<file path="src/rtl/crc_pkg.sv">
// crc_pkg: shared CRC state type, ISO14443 CRC_A/CRC_B constants and single-bit update.
package crc_pkg;
  typedef enum logic {IDLE, SHIFT} crc_state_e;
  localparam logic [15:0] CRC_A_POLY = 16'h1021;
  localparam logic [15:0] CRC_A_INIT = 16'h6363;
  localparam logic [15:0] CRC_A_XOR = 16'h0000;
  localparam logic [15:0] CRC_B_POLY = 16'h1021;
  localparam logic [15:0] CRC_B_INIT = 16'hFFFF;
  localparam logic [15:0] CRC_B_XOR = 16'hFFFF;
  // Reflected mode shifts right against the bit-reversed polynomial; r must be zero above width.
  function automatic logic [31:0] crc_step(input logic [31:0] r, input logic b, input int width,
                                           input logic [31:0] poly, input bit lsb_first);
    logic [31:0] rp, mask;
    logic fb;
    mask = 32'((64'd1 << width) - 64'd1);
    rp = {<<{poly}};
    rp = rp >> (32 - width);
    fb = b ^ (lsb_first ? r[0] : r[5'(width - 1)]);
    return lsb_first ? ((r >> 1) ^ (fb ? rp : 32'd0)) : (((r << 1) ^ (fb ? poly : 32'd0)) & mask);
  endfunction
endpackage

</file>
<file path="src/rtl/crc_step_unroll.sv">
// crc_step_unroll: applies up to B single-bit CRC updates in one cycle, gated per bit by en.
module crc_step_unroll import crc_pkg::*; #(
  parameter int CRC_WIDTH = 16,
  parameter logic [CRC_WIDTH-1:0] POLY = CRC_A_POLY,
  parameter bit LSB_FIRST = 1'b1,
  parameter int B = 1
) (
  input  logic [CRC_WIDTH-1:0] crc_in,
  input  logic [B-1:0]         bits,
  input  logic [B-1:0]         en,
  output logic [CRC_WIDTH-1:0] crc_out
);
  logic [31:0] acc;
  always_comb begin
    acc = 32'(crc_in);
    for (int i = 0; i < B; i++) acc = en[i] ? crc_step(acc, bits[i], CRC_WIDTH, 32'(POLY), LSB_FIRST) : acc;
    crc_out = CRC_WIDTH'(acc);
  end
endmodule

</file>
<file path="src/rtl/crc_engine.sv">
// crc_engine: parametrised CRC over valid/ready words; CRC_ENGINE_BIT_STREAM_EN adds legacy bit-serial data/sample input.
module crc_engine import crc_pkg::*; #(
  parameter int CRC_WIDTH = 16,
  parameter logic [CRC_WIDTH-1:0] POLY = CRC_A_POLY,
  parameter logic [CRC_WIDTH-1:0] INIT = CRC_A_INIT,
  parameter logic [CRC_WIDTH-1:0] XOR_OUT = CRC_A_XOR,
  parameter int DATA_WIDTH = 8,
  parameter int BITS_PER_CYCLE = 1,
  parameter bit LSB_FIRST = 1'b1,
  localparam int BW = $clog2(DATA_WIDTH + 1)
) (
  input  logic                  clk,
  input  logic                  rst,
  input  logic                  start,
  input  logic                  in_valid,
  output logic                  in_ready,
  input  logic [DATA_WIDTH-1:0] in_data,
  input  logic [BW-1:0]         in_bits,
`ifdef CRC_ENGINE_BIT_STREAM_EN
  input  logic                  data,
  input  logic                  sample,
  output logic                  sample_dropped,
`endif
  output logic                  busy,
  output logic [CRC_WIDTH-1:0]  crc,
  output logic                  crc_zero
);
  crc_state_e state_q, state_d;
  logic [CRC_WIDTH-1:0] crc_q, crc_d, step_out;
  logic [DATA_WIDTH-1:0] data_q, data_d;
  logic [BW-1:0] rem_q, rem_d, n, k;
  logic [BITS_PER_CYCLE-1:0] bits, en;
  logic accept;
  assign accept = state_q == IDLE && in_valid;
  assign n = (in_bits == '0 || in_bits > BW'(DATA_WIDTH)) ? BW'(DATA_WIDTH) : in_bits;
  assign k = rem_q > BW'(BITS_PER_CYCLE) ? BW'(BITS_PER_CYCLE) : rem_q;
  assign in_ready = state_q == IDLE;
  assign busy = state_q == SHIFT;
  assign crc = crc_q ^ XOR_OUT;
  assign crc_zero = crc_q == '0;
  // MSb-first words are left-aligned on capture so the stream always leaves from the top.
  always_comb
    for (int i = 0; i < BITS_PER_CYCLE; i++) begin
      bits[i] = LSB_FIRST ? data_q[i] : data_q[DATA_WIDTH-1-i];
      en[i] = BW'(i) < rem_q;
    end
  crc_step_unroll #(.CRC_WIDTH(CRC_WIDTH), .POLY(POLY), .LSB_FIRST(LSB_FIRST), .B(BITS_PER_CYCLE)) u_unroll (
    .crc_in(crc_q), .bits(bits), .en(en), .crc_out(step_out)
  );
  always_comb begin
    state_d = state_q;
    crc_d = crc_q;
    data_d = data_q;
    rem_d = rem_q;
    if (start) begin
      crc_d = INIT;
      state_d = IDLE;
      rem_d = '0;
    end
    if (accept) begin
      data_d = LSB_FIRST ? in_data : in_data << (BW'(DATA_WIDTH) - n);
      rem_d = n;
      state_d = SHIFT;
    end else if (state_q == SHIFT && !start) begin
      crc_d = step_out;
      data_d = LSB_FIRST ? data_q >> BITS_PER_CYCLE : data_q << BITS_PER_CYCLE;
      rem_d = rem_q - k;
      state_d = rem_q == k ? IDLE : SHIFT;
    end
`ifdef CRC_ENGINE_BIT_STREAM_EN
    else if (state_q == IDLE && sample && !start)
      crc_d = CRC_WIDTH'(crc_step(32'(crc_q), data, CRC_WIDTH, 32'(POLY), LSB_FIRST));
`endif
  end
  always_ff @(posedge clk)
    if (rst) begin
      state_q <= IDLE;
      crc_q <= INIT;
      data_q <= '0;
      rem_q <= '0;
    end else begin
      state_q <= state_d;
      crc_q <= crc_d;
      data_q <= data_d;
      rem_q <= rem_d;
    end
`ifdef CRC_ENGINE_BIT_STREAM_EN
  always_ff @(posedge clk)
    if (rst || start) sample_dropped <= 1'b0;
    else if (sample && (busy || accept)) sample_dropped <= 1'b1;
`endif
endmodule

</file>
<file path="config.mk">
export PLATFORM = asap7
export DESIGN_NAME = crc_engine
export DESIGN_NICKNAME = d
export VERILOG_FILES = /design/src/rtl/crc_pkg.sv /design/src/rtl/crc_step_unroll.sv /design/src/rtl/crc_engine.sv
export SDC_FILE = /design/constraint.sdc
export NUM_CORES = 1
export LEC_CHECK = 0
export BUFFER_PORTS_ARGS = -buffer_cell BUFx2_ASAP7_75t_R
export CORE_UTILIZATION = 45
export CORNER = WC
export DETAILED_ROUTE_END_ITERATION = 8
export PLACE_DENSITY = 0.78
export SKIP_CTS_REPAIR_TIMING = 1
export SYNTH_ARGS = -nofsm -noshare
export SYNTH_HDL_FRONTEND = slang
export SYNTH_SLANG_ARGS = --single-unit
</file>
<file path="constraint.sdc">
# times in ps, capacitances in fF
create_clock -name clk -period 290 [get_ports clk]
set_input_delay 43.5 -clock clk [delete_from_list [all_inputs] [get_ports clk]]
set_output_delay 43.5 -clock clk [all_outputs]
set_load 5 [all_outputs]
</file>
* After elaboration in Yosys (flattened, before gate mapping)
Cells that the tools add are included.
Storage, ports and cells: register bits after elaboration 29, output and inout port bits 19, word-level logic and storage cells 37
Cells by class: $add $sub $neg 1, magnitude comparators 3, eq/ne operators 2, muxes and demuxes 16, bitwise gates (word level) 3, reduce and logical (&&, ||, !) cells 8
Operators by type and width (number):
- $mux 16 | 5
- $mux 4 | 5
- $logic_not 16->1 | 1
- $mux 8 | 2
- $xor 15x16->16 | 1
- $eq 4x4->1 | 1
- $gt 4x1->1 const B | 1
- $gt 4x4->1 const B | 1
- $logic_not 4->1 | 1
- $lt 1x4->1 const A | 1
- $mux 1 | 4
- $sub 4x4->4 | 1
- $ne 3x2->1 const B | 1
- $reduce_bool 3->1 | 1
- $logic_and 1x1->1 | 2
- $reduce_bool 2->1 | 1
- $logic_not 1->1 | 1
- $logic_or 1x1->1 | 1
- $not 1->1 | 1
- $xor 1x1->1 | 1

* Longest topological paths before layout
Gate-level depths: netlist (run 1).
depth in word-level cells 6, depth in mapped cells 5

* Hierarchy
Synthesis (run 1) repeated with hierarchy kept, for this count alone.
Second synthesis, totals: cells, all modules 216, area total of the unflattened synthesis 25.253 µm²
Modules (own cells, without submodules):
- crc_engine | instances 1, cells an instance 178, area each 21.622 µm²
- crc_step_unroll | instances 1, cells an instance 38, area each 3.630 µm²

* Worst setup path after synthesis (run 1)
No wires, ideal clock.
kind register to register, start register state_q, in the netlist busy, end register rem_q[2], setup time 28.8 ps, arrival time 326.2 ps, data required time 261.2 ps, setup slack -65.0 ps, stages on the path, launching flop included 5, buffers on the path 1, cell sequence DFFHQNx1 > BUFx4f > NOR2x1 > AND4x1 > OA31x2
Between the ends: cells in the longest elaborated chain, start to end 3, elaborated cells on any way between the ends 6
RTL lines:
- start: declaration | line crc_engine.sv:28 | crc_state_e state_q, state_d;
- start signal: assignment | line crc_engine.sv:82 | state_q <= state_d;
- $logic_and 1x1->1 / $not 1->1 (equally long branches) | line crc_engine.sv:64, crc_engine.sv:34
- $mux 4 / $logic_and 1x1->1 (equally long branches) | line crc_engine.sv:64, crc_engine.sv:34
- $mux 4 / $reduce_bool 3->1 (equally long branches)
- end signal: assignment | line crc_engine.sv:85 | rem_q <= rem_d;
- end: declaration | line crc_engine.sv:31 | logic [BW-1:0] rem_q, rem_d, n, k;
Several ways; a longest one is shown, not always the timed one. A chain may end at the register's enable or synchronous reset.

* Final worst setup path (run 1)
start register crc_q[6], in the netlist crc[6], end output crc_zero
Between the ends: cells in the longest elaborated chain, start to end 1
RTL lines:
- start: declaration | line crc_engine.sv:29 | logic [CRC_WIDTH-1:0] crc_q, crc_d, step_out;
- start signal: assignment | line crc_engine.sv:83 | crc_q <= crc_d;
- $logic_not 16->1 | line crc_engine.sv:40 | assign crc_zero = crc_q == '0;
- end: declaration | line crc_engine.sv:26 | output logic crc_zero
Every way passes these cells.

==> results by group, run 1 <==
Power
  • Pint: 0.152 mW
  • Sequential power share: 47.1%
  • Pleak: 519 nW
  • Clk pwr share: 26.3%
  • Sw frac: 28.3%
  • Logic pwr share: 26.6%
  • Pwr/cell area: 6300 mW/mm²
  • Switching power: 0.0600 mW
  • Design Power: 0.212 mW
  • Max IR drop VDD: 2020 µV

Placed design
  • Dpl cell area: 28.0 µm²
  • Hpwl dp: 377 µm
  • Placer Congestion: 0.507
  • # port buffers: 34
  • Pre-CTS setup slack: -18.0 ps

CTS
  • CTS H-tree lvls: 2
  • Inserted Clock Buffers: 5
  • CTS Buffer Depth: 2
  • Clock Sinks: 29
  • Clock slew at reported path FFs: 45 ps
  • Worst skew pair latency: 75 ps
  • Clock Tree Root: BUFx2
  • CTS tree: done

Floorplanning
  • Cell Rows: 26
  • Die area: 83.2 µm²
  • Die Ht: 9.12 µm
  • Core area: 49.7 µm²
  • Ports: 35
  • Initial Util: 46.0%
  • Die X: 9.12 µm

Yosys
  • Synth Area per Inst: 0.126 µm²
  • Yosys warning count: 1
  • Post-synth cell types: 28
  • Syn Inst Count: 181
  • Largest area contributor in the netlist: DFFHQNx1
  • Area contributors post-synth: DFFHQNx1, OA21x2, INVx1
  • #FFs+latches synth: 29
  • Area share of the largest cell type after synthesis: 37.0%
  • Mapped Area: 22.8 µm²
  • Post-synth net total: 197
  • Seq/Total Area, Yosys: 37.0%

Outcome
  • Failing checks: negative setup slack
  • Outcome: finished, violations left

Final layout
  • Fin nets: 279
  • Multi-input combinational cell area: 11.9 µm²
  • Fill count: 224
  • Area occupied by registers: 8.47 µm²
  • Commonest non-fill, non-tap cell in the layout: BUFx2
  • Syn-to-layout area delta: 47.4%
  • Share of layout cells above drive strength 1: 59.8%
  • Antenna fix cells: 0
  • Design Area, Final: 33.7 µm²
  • Most frequent cells in the layout: BUFx2, BUFx6f, DFFHQNx1

Worst setup path
  • WS Path Type: reg2out
  • R2r setup slk: -35 ps
  • Worst setup EP type: primary output
  • FF-to-FF End: rem_q[2]
  • Crit-path max FO: 2
  • Critical Path AT: 342 ps
  • Reg2reg start: busy
  • CP startpoint kind: flop
  • Register-to-Register Path Depth: 6
  • Crit path required time: 247 ps

GRT
  • M4 Resource Use GR: 2.35%
  • Vias in the first global route: 1,724
  • M2 GRT Util: 15.7%
  • GRT Total Usage: 7.13%
  • Largest net degree at the start of global routing: 14
  • Routing usage on M3: 13.6%
  • GRT overflow: 0
  • Top Usage Layer GRT: M2
  • First-pass GRT wire length: 775 µm

Timing
  • Pins Over Slew Limit: 0
  • FMAX: 2.60 GHz
  • Max transition margin: 75.3%
  • Fin. Hold Viols: 0
  • RSZ-0062 raised after global routing: true
  • Final WS setup: -95.3 ps
  • Final period util: 133%
  • Worst-margin pin slew: 79.1 ps
  • Clock skew: 7.53 ps
  • Final setup viols: 38
  • Min Clock Period, post-route: 385 ps

Detailed routing
  • WL per Instance: 1.73 µm
  • Drt pass-1 iters: 6
  • 1st-iter DRT viols: 31
  • Final ANT Viol Nets: 0
  • DRC violations left: 0
  • Total number of vias: 2,019
  • Post-Route WL: 548 µm
  • Vias/cell: 6.39

Min path
  • Hold Path End: rem_q[0]
  • Worst Hold Class: in2reg
  • Hold path cells: 3
  • Min-delay src: in_bits[3]

Job
  • MaxCap Viol Count: 0
cells by family after synthesis:
group	count (synthesis)	synth area share (%)
and+or+nand+nor	48	19.5
AOI/OAI and AO/OA	54	28.6
buffers and inverters	47	12.8
DFF	29	37.0
xor gates and xnor gates	3	2.11
worst max path at each step:
stage / to / slack, ps / from / cells past startpoint
after floorplan: rem_q[2] / -33 / busy / 5
after global placement: crc_zero / -15 / crc[6] / 4
after detailed placement: crc_zero / -18 / crc[6] / 4
after CTS: crc_zero / -111 / crc[4] / 4
after global routing: crc_zero / -106 / crc[10] / 4
final: crc_zero / -95 / crc[6] / 4
area by class of cell:
cell class              count  share of cell area, %
clock buffers               8                   1.86
inverters                  29                   4.59
multi-input cells         105                   35.4
flip-flops and latches     29                   25.2
well taps                  52                   4.51
repair buffers             93                   28.5
Yosys cell counts:
library cell  number
BUFx2              9
NOR2x2             1
AO21x1             3
NAND2x1            7
BUFx12f            1
OR3x1             13
AND4x1             7
XNOR2x2            2
OR2x4              1
DFFHQNx1          29
BUFx3              7
OAI21x1            9
NOR2x1             7
AND2x2             2
OA21x2            16
AND3x1             5
AND4x2             1
INVx1             29
BUFx4f             1
OA31x2             2
AND5x1             1
OR2x2              3
XOR2x2             1
AOI21x1            2
AOI211x1           3
AO32x1             7
OA33x2             6
OA211x2            6
power groups by stage:
stage                     sequential, mW  combinational, mW  clock, mW
after floorplan                    0.105             0.0319          0
after global placement             0.104             0.0405          0
after detailed placement           0.104             0.0407          0
after CTS                          0.100             0.0408     0.0557
after global routing               0.100             0.0581     0.0593
final                              0.100             0.0563     0.0558
layer usage:
layer  vias up  wire length, µm
M7           -                0
M6           0                0
M5           0               20
M4          31               54
M3         147              268
M2        1048              204
M1         793                -
stage by stage:
step                util [%]  hold WS (ps)  setup TNS (ps)  instances
detailed placement      56.4          97.1            -129        284
global placement        56.4          97.5           -70.6        284
global route            67.8          9.84           -1015        316
finish                  67.8          12.9            -724        316
floorplan                  -          68.6            -545        181
CTS                     57.7          13.0            -660        292
worst max-delay path: stages (launching register included):
cell      delay (ps)
DFFHQNx1          90
AND4x1            52
AND5x1            59
AND3x4            40
BUFx6f            28
state kept, by name, indices dropped and copies added, names as in the netlist:
signal  count
busy        1
crc        16
data_q      8
rem_q       4
Note: power is estimated with default switching activity, not from simulation.
==> run 2, diff against run 1 <==
--- a/config.mk
+++ b/config.mk
@@ -8,7 +8,9 @@
 export BUFFER_PORTS_ARGS = -buffer_cell BUFx2_ASAP7_75t_R
 export CORE_UTILIZATION = 45
 export CORNER = WC
+export CTS_BUF_LIST = BUFx8_ASAP7_75t_R
 export DETAILED_ROUTE_END_ITERATION = 8
+export MAX_ROUTING_LAYER = M5
 export PLACE_DENSITY = 0.78
 export SKIP_CTS_REPAIR_TIMING = 1
 export SYNTH_ARGS = -nofsm -noshare
==> run 2 against run 1 <==
  * The run still ends with negative setup slack unresolved
  * Sequential power is essentially flat
  * Combinational power fell by 4.8%
  * Via count grew 3.0%
  * First-iteration DRC count up 61%
  * Worst setup slack gained 16 ps
  * Critical path depth is the same
  * Largest cell class unchanged
  * Core utilization fell by 1.6 points
  * Cell area fell by 2.3%
  * Power up 20%
==> results by group, run 2 (synthesis gave the netlist of run 1 again) <==
Power
  • Pleak: 483 nW
  • Pwr/cell area: 7740 mW/mm²
  • Switching power: 0.0629 mW
  • Sw frac: 24.8%
  • Clk pwr share: 39.1%
  • Pint: 0.191 mW
  • Design Power: 0.254 mW
  • Logic pwr share: 21.1%
  • Max IR drop VDD: 2450 µV
  • Sequential power share: 39.8%

GRT
  • Vias in the first global route: 1,749
  • M2 GRT Util: 16.1%
  • Largest net degree at the start of global routing: 14
  • Routing usage on M3: 14.1%
  • Top Usage Layer GRT: M2
  • First-pass GRT wire length: 786 µm
  • GRT overflow: 0
  • GRT Total Usage: 9.42%
  • M4 Resource Use GR: 2.01%

Worst setup path
  • FF-to-FF End: rem_q[2]
  • Crit path required time: 247 ps
  • Reg2reg start: busy
  • Worst setup EP type: primary output
  • WS Path Type: reg2out
  • Crit-path max FO: 2
  • R2r setup slk: -40 ps
  • CP startpoint kind: flop
  • Critical Path AT: 326 ps
  • Register-to-Register Path Depth: 6

Min path
  • Hold path cells: 3
  • Worst Hold Class: in2reg
  • Min-delay src: in_bits[3]
  • Hold Path End: rem_q[0]

Final layout
  • Most frequent cells in the layout: BUFx2, DFFHQNx1, INVx1, BUFx3, BUFx6f
  • Fill count: 209
  • Commonest non-fill, non-tap cell in the layout: BUFx2
  • Antenna fix cells: 0
  • Fin nets: 271
  • Design Area, Final: 32.9 µm²
  • Syn-to-layout area delta: 43.9%
  • Max reg flops: 16
  • Share of layout cells above drive strength 1: 57.0%

Floorplanning
  • Core area: 49.7 µm²
  • Cell Rows: 26
  • Die X: 9.12 µm
  • Ports: 35
  • Die Ht: 9.12 µm
  • Die area: 83.2 µm²
  • Initial Util: 46.0%

Timing
  • RSZ-0062 raised after global routing: true
  • Final setup viols: 29
  • Final WS setup: -79.2 ps
  • Fin. Hold Viols: 0
  • Pins Over Slew Limit: 0
  • FMAX: 2.71 GHz
  • Max transition margin: 75.7%
  • Final period util: 127%
  • Clock skew: 2.79 ps
  • Min Clock Period, post-route: 369 ps
  • Worst-margin pin slew: 77.7 ps

CTS
  • Inserted Clock Buffers: 5
  • Clock Sinks: 29
  • Clock Tree Root: BUFx8
  • Worst skew pair latency: 66 ps
  • Clock slew at reported path FFs: 21 ps
  • CTS tree: done
  • CTS H-tree lvls: 2
  • CTS Buffer Depth: 2

Outcome
  • Failing checks: negative setup slack
  • Outcome: finished, violations left

Job
  • MaxCap Viol Count: 0

Detailed routing
  • DRC violations left: 0
  • Final ANT Viol Nets: 0
  • Vias/cell: 6.75
  • Post-Route WL: 574 µm
  • 1st-iter DRT viols: 50
  • Total number of vias: 2,080
  • WL per Instance: 1.86 µm
  • Drt pass-1 iters: 4

Placed design
  • # port buffers: 34
  • Hpwl dp: 368 µm
  • Dpl cell area: 28.0 µm²
  • Placer Congestion: 0.529
-- run 2: cell types whose count changed in the layout (fill, tap and decap cells not counted), sizes merged --
cell	delta
BUF	-9
INV	+1
-- run 2: final cells by class --
class / instances / area (µm²) / share of cell area [%]
repair buffers: 85 / 8.24 / 25.1
clock inverters: 1 / 0.0583 / 0.177
multi-input cells: 105 / 12.0 / 36.4
inverters: 29 / 1.40 / 4.26
clock buffers: 7 / 1.22 / 3.73
flip-flops and latches: 29 / 8.47 / 25.8
well taps: 52 / 1.52 / 4.61
-- run 2: power by group through the flow --
stage | registers, mW | clock network [mW] | logic, mW
after floorplan | 0.105 | 0 | 0.0319
after detailed placement | 0.104 | 0 | 0.0407
after CTS | 0.101 | 0.0996 | 0.0409
after global placement | 0.104 | 0 | 0.0406
final | 0.101 | 0.0994 | 0.0536
after global routing | 0.101 | 0.103 | 0.0552
-- run 2: worst max-delay path, stage by stage, from the launching register on --
cell	delay (ps)
DFFHQNx1	83
AND4x1	49
AND5x1	59
AND3x4	41
BUFx6f	28
-- run 2: per-layer routing --
| metal | wire length [µm] | part of all wire, % |
|---|---|---|
| M7 | 0 | 0 |
| M5 | 20 | 3.5 |
| M2 | 208 | 36 |
| M3 | 297 | 52 |
| M4 | 47 | 8.2 |
| M6 | 0 | 0 |
-- run 2: worst max-delay path by stage --
| stage | startpoint | to | cells past startpoint |
|---|---|---|---|
| global route | crc[5] | crc_zero | 4 |
| detailed placement | crc[6] | crc_zero | 4 |
| CTS | crc[6] | crc_zero | 4 |
| floorplan | busy | rem_q[2] | 5 |
| global placement | crc[10] | crc_zero | 4 |
| finish | crc[5] | crc_zero | 4 |
-- run 2: per-stage QoR --
stage	TNS, ps	instances	hold WS, ps	util, %	setup WS [ps]
after floorplan	-545	181	68.6	-	-32.5
after global placement	-71.4	284	97.5	56.4	-16.0
after detailed placement	-109	284	97.0	56.4	-19.7
after CTS	-308	292	28.3	59.0	-95.5
after global routing	-787	308	29.9	66.2	-85.1
final	-650	308	28.2	66.2	-79.2
==> run 3, diff against run 2 <==
--- a/config.mk
+++ b/config.mk
@@ -5,14 +5,16 @@
 export SDC_FILE = /design/constraint.sdc
 export NUM_CORES = 1
 export LEC_CHECK = 0
-export BUFFER_PORTS_ARGS = -buffer_cell BUFx2_ASAP7_75t_R
 export CORE_UTILIZATION = 45
 export CORNER = WC
 export CTS_BUF_LIST = BUFx8_ASAP7_75t_R
 export DETAILED_ROUTE_END_ITERATION = 8
+export DONT_BUFFER_PORTS = 1
 export MAX_ROUTING_LAYER = M5
-export PLACE_DENSITY = 0.78
+export PLACE_DENSITY = 0.69
 export SKIP_CTS_REPAIR_TIMING = 1
 export SYNTH_ARGS = -nofsm -noshare
 export SYNTH_HDL_FRONTEND = slang
+export SYNTH_HIERARCHICAL = 1
+export SYNTH_MINIMUM_KEEP_SIZE = 0
 export SYNTH_SLANG_ARGS = --single-unit
==> constraint.sdc (replaced) <==
# times in ps, capacitances in fF
create_clock -name clk -period 413 [get_ports clk]
set_input_delay 61.95 -clock clk [delete_from_list [all_inputs] [get_ports clk]]
set_output_delay 61.95 -clock clk [all_outputs]
set_load 5 [all_outputs]
==> run 3 against run 2 <==
  * The flow now finishes without violations
  * Non-clock buffer count is 69 lower
  * Sequential share of layout area is 4.5 points higher
  * Clock skew is 0.27 ps lower
  * Via count is 18% lower
  * Flip-flop and latch count stayed put
  * Core utilization is 15 points lower
  * Combinational power is 36% lower
  * Final cell count is 8.1% lower
  * Synthesized area is 11% higher
  * First-iteration DRC count is 76% lower
  * Clock-buffer cell count is 2 lower
  * Critical path type unchanged
==> results by group, run 3 <==
CTS
  • Worst skew pair latency: 65 ps
  • Clock slew at reported path FFs: 19 ps
  • CTS H-tree lvls: 2
  • CTS Buffer Depth: 2
  • Inserted Clock Buffers: 5
  • CTS tree: done
  • Clock Tree Root: BUFx8
  • Clock Sinks: 29

Timing
  • Final setup viols: 0
  • Pins Over Slew Limit: 0
  • Final WS setup: 18.8 ps
  • Fin. Hold Viols: 0
  • Min Clock Period, post-route: 394 ps
  • Clock skew: 2.52 ps
  • Hold slack: 21.7 ps
  • Max transition margin: 33.9%
  • Setup TNS: 0 ps
  • FMAX: 2.54 GHz
  • Final period util: 95.4%
  • Worst-margin pin slew: 212 ps
  • RSZ-0062 raised after global routing: false

Yosys
  • Mapped Area: 25.3 µm²
  • Syn Inst Count: 216
  • Top FF cell, synth: DFFHQNx1
  • Yosys warning count: 33
  • FFs w/ async S/R, synth: 0%
  • Post-synth cell types: 29
  • Largest area contributor in the netlist: DFFHQNx1
  • Seq/Total Area, Yosys: 33.5%
  • Area share of the largest cell type after synthesis: 33.5%
  • Synth Area per Inst: 0.117 µm²
  • Post-synth net total: 232
  • #FFs+latches synth: 29
  • Top-count cell post-synth: AO21x1
  • Area contributors post-synth: DFFHQNx1, AO21x1, AND2x2
  • Top post-synthesis cells by count: AO21x1, AND2x2, INVx1

Worst setup path
  • CP cell instances: AND4x1, AND5x1, AND3x2
  • Worst setup EP type: primary output
  • Critical Path AT: 332 ps
  • Crit-path max FO: 3
  • Crit path required time: 351 ps
  • CP bufs+invs: 0
  • CP peak stage delay: 89 ps
  • Max stage delay cell, worst path: DFFHQNx1
  • CP startpoint kind: flop
  • WS Path Type: reg2out
  • Critical path's top delay family: simple AND/OR/NAND/NOR gates

Placed design
  • Dpl cell area: 26.9 µm²
  • Pre-CTS setup slack: 32.1 ps
  • # port buffers: 0
  • Dpl cells: 274
  • Hpwl dp: 320 µm
  • Placer Congestion: 0.568

Detailed routing
  • Drt pass-1 iters: 3
  • DRC violations left: 0
  • Vias/cell: 6.04
  • Final ANT Viol Nets: 0
  • Total number of vias: 1,709
  • Post-Route WL: 438 µm
  • WL per Instance: 1.55 µm
  • 1st-iter DRT viols: 12

Power
  • Pwr/cell area: 5760 mW/mm²
  • Pint: 0.118 mW
  • Max IR drop VDD: 1360 µV
  • Sequential power share: 44.0%
  • Pleak: 358 nW
  • Design Power: 0.161 mW
  • Logic pwr share: 21.3%
  • Clk pwr share: 34.7%
  • Sw frac: 26.7%
  • Switching power: 0.0431 mW

Final layout
  • Design Area, Final: 28.0 µm²
  • Syn-to-layout area delta: 10.7%
  • Fill count: 320
  • Fin cells: 283
  • Fin nets: 244
  • Commonest non-fill, non-tap cell in the layout: AO21x1
  • Layout Utilization: 51.5%
  • Antenna fix cells: 0
  • Most frequent cells in the layout: AO21x1, INVx1, AND2x2
  • Share of layout cells above drive strength 1: 34.5%
  • Max reg flops: 16

Outcome
  • Outcome: completed

Floorplanning
  • Die area: 90.1 µm²
  • Cell Rows: 27
  • Die Ht: 9.49 µm
  • Die X: 9.49 µm
  • Initial Util: 46.5%
  • Ports: 35
  • Core area: 54.3 µm²

GRT
  • GRT Total Usage: 8.16%
  • Largest net degree at the start of global routing: 26
  • First-pass GRT wire length: 709 µm
  • GRT overflow: 0
  • Vias in the first global route: 1,615

Min path
  • Worst Hold Class: in2reg

Job
  • MaxCap Viol Count: 0
==> run 3: cells by family (layout without fill, tap and decap cells) <==
group / Yosys count / in the layout / synth area share (%)
compound gates: 62 / 62 / 24.9
simple gates: 78 / 78 / 29.2
buf+inv: 44 / 57 / 10.4
xor+xnor: 3 / 3 / 2.08
flops: 29 / 29 / 33.5
==> run 3: area by class of cell <==
type                            instances  area [µm²]  share of cell area, %
Multi-Input combinational cell        143        14.2                   50.7
Sequential cell                        29        8.47                   30.3
Tap cell                               54        1.57                   5.63
Inverter                               33        1.49                   5.32
Timing Repair Buffer                   16        1.24                   4.43
Clock buffer                            5       0.875                   3.13
Clock inverter                          3       0.131                  0.469
==> run 3: layer usage <==
| metal | GRT usage [%] | wire (µm) |
|---|---|---|
| M2 | 14.5 | 181 |
| M3 | 11.2 | 189 |
| M4 | 2.76 | 47 |
| M5 | 2.35 | 20 |
| M6 | - | 0 |
| M7 | - | 0 |
==> run 3: final timing paths <==
check                                end        from  cells after the start  slack, ps
worst min register to register    crc[9]      crc[9]                      2        103
worst max register to register   crc[14]    rem_q[2]                      9         30
worst max-delay path            crc_zero      crc[8]                      3         19
worst min-delay path            rem_q[2]  in_bits[2]                      2         22
==> run 3: power groups by stage <==
stage	logic, mW	registers [mW]	clock network, mW
global route	0.0360	0.0710	0.0588
finish	0.0343	0.0709	0.0558
CTS	0.0337	0.0709	0.0564
floorplan	0.0328	0.0727	0
detailed placement	0.0336	0.0728	0
global placement	0.0335	0.0728	0
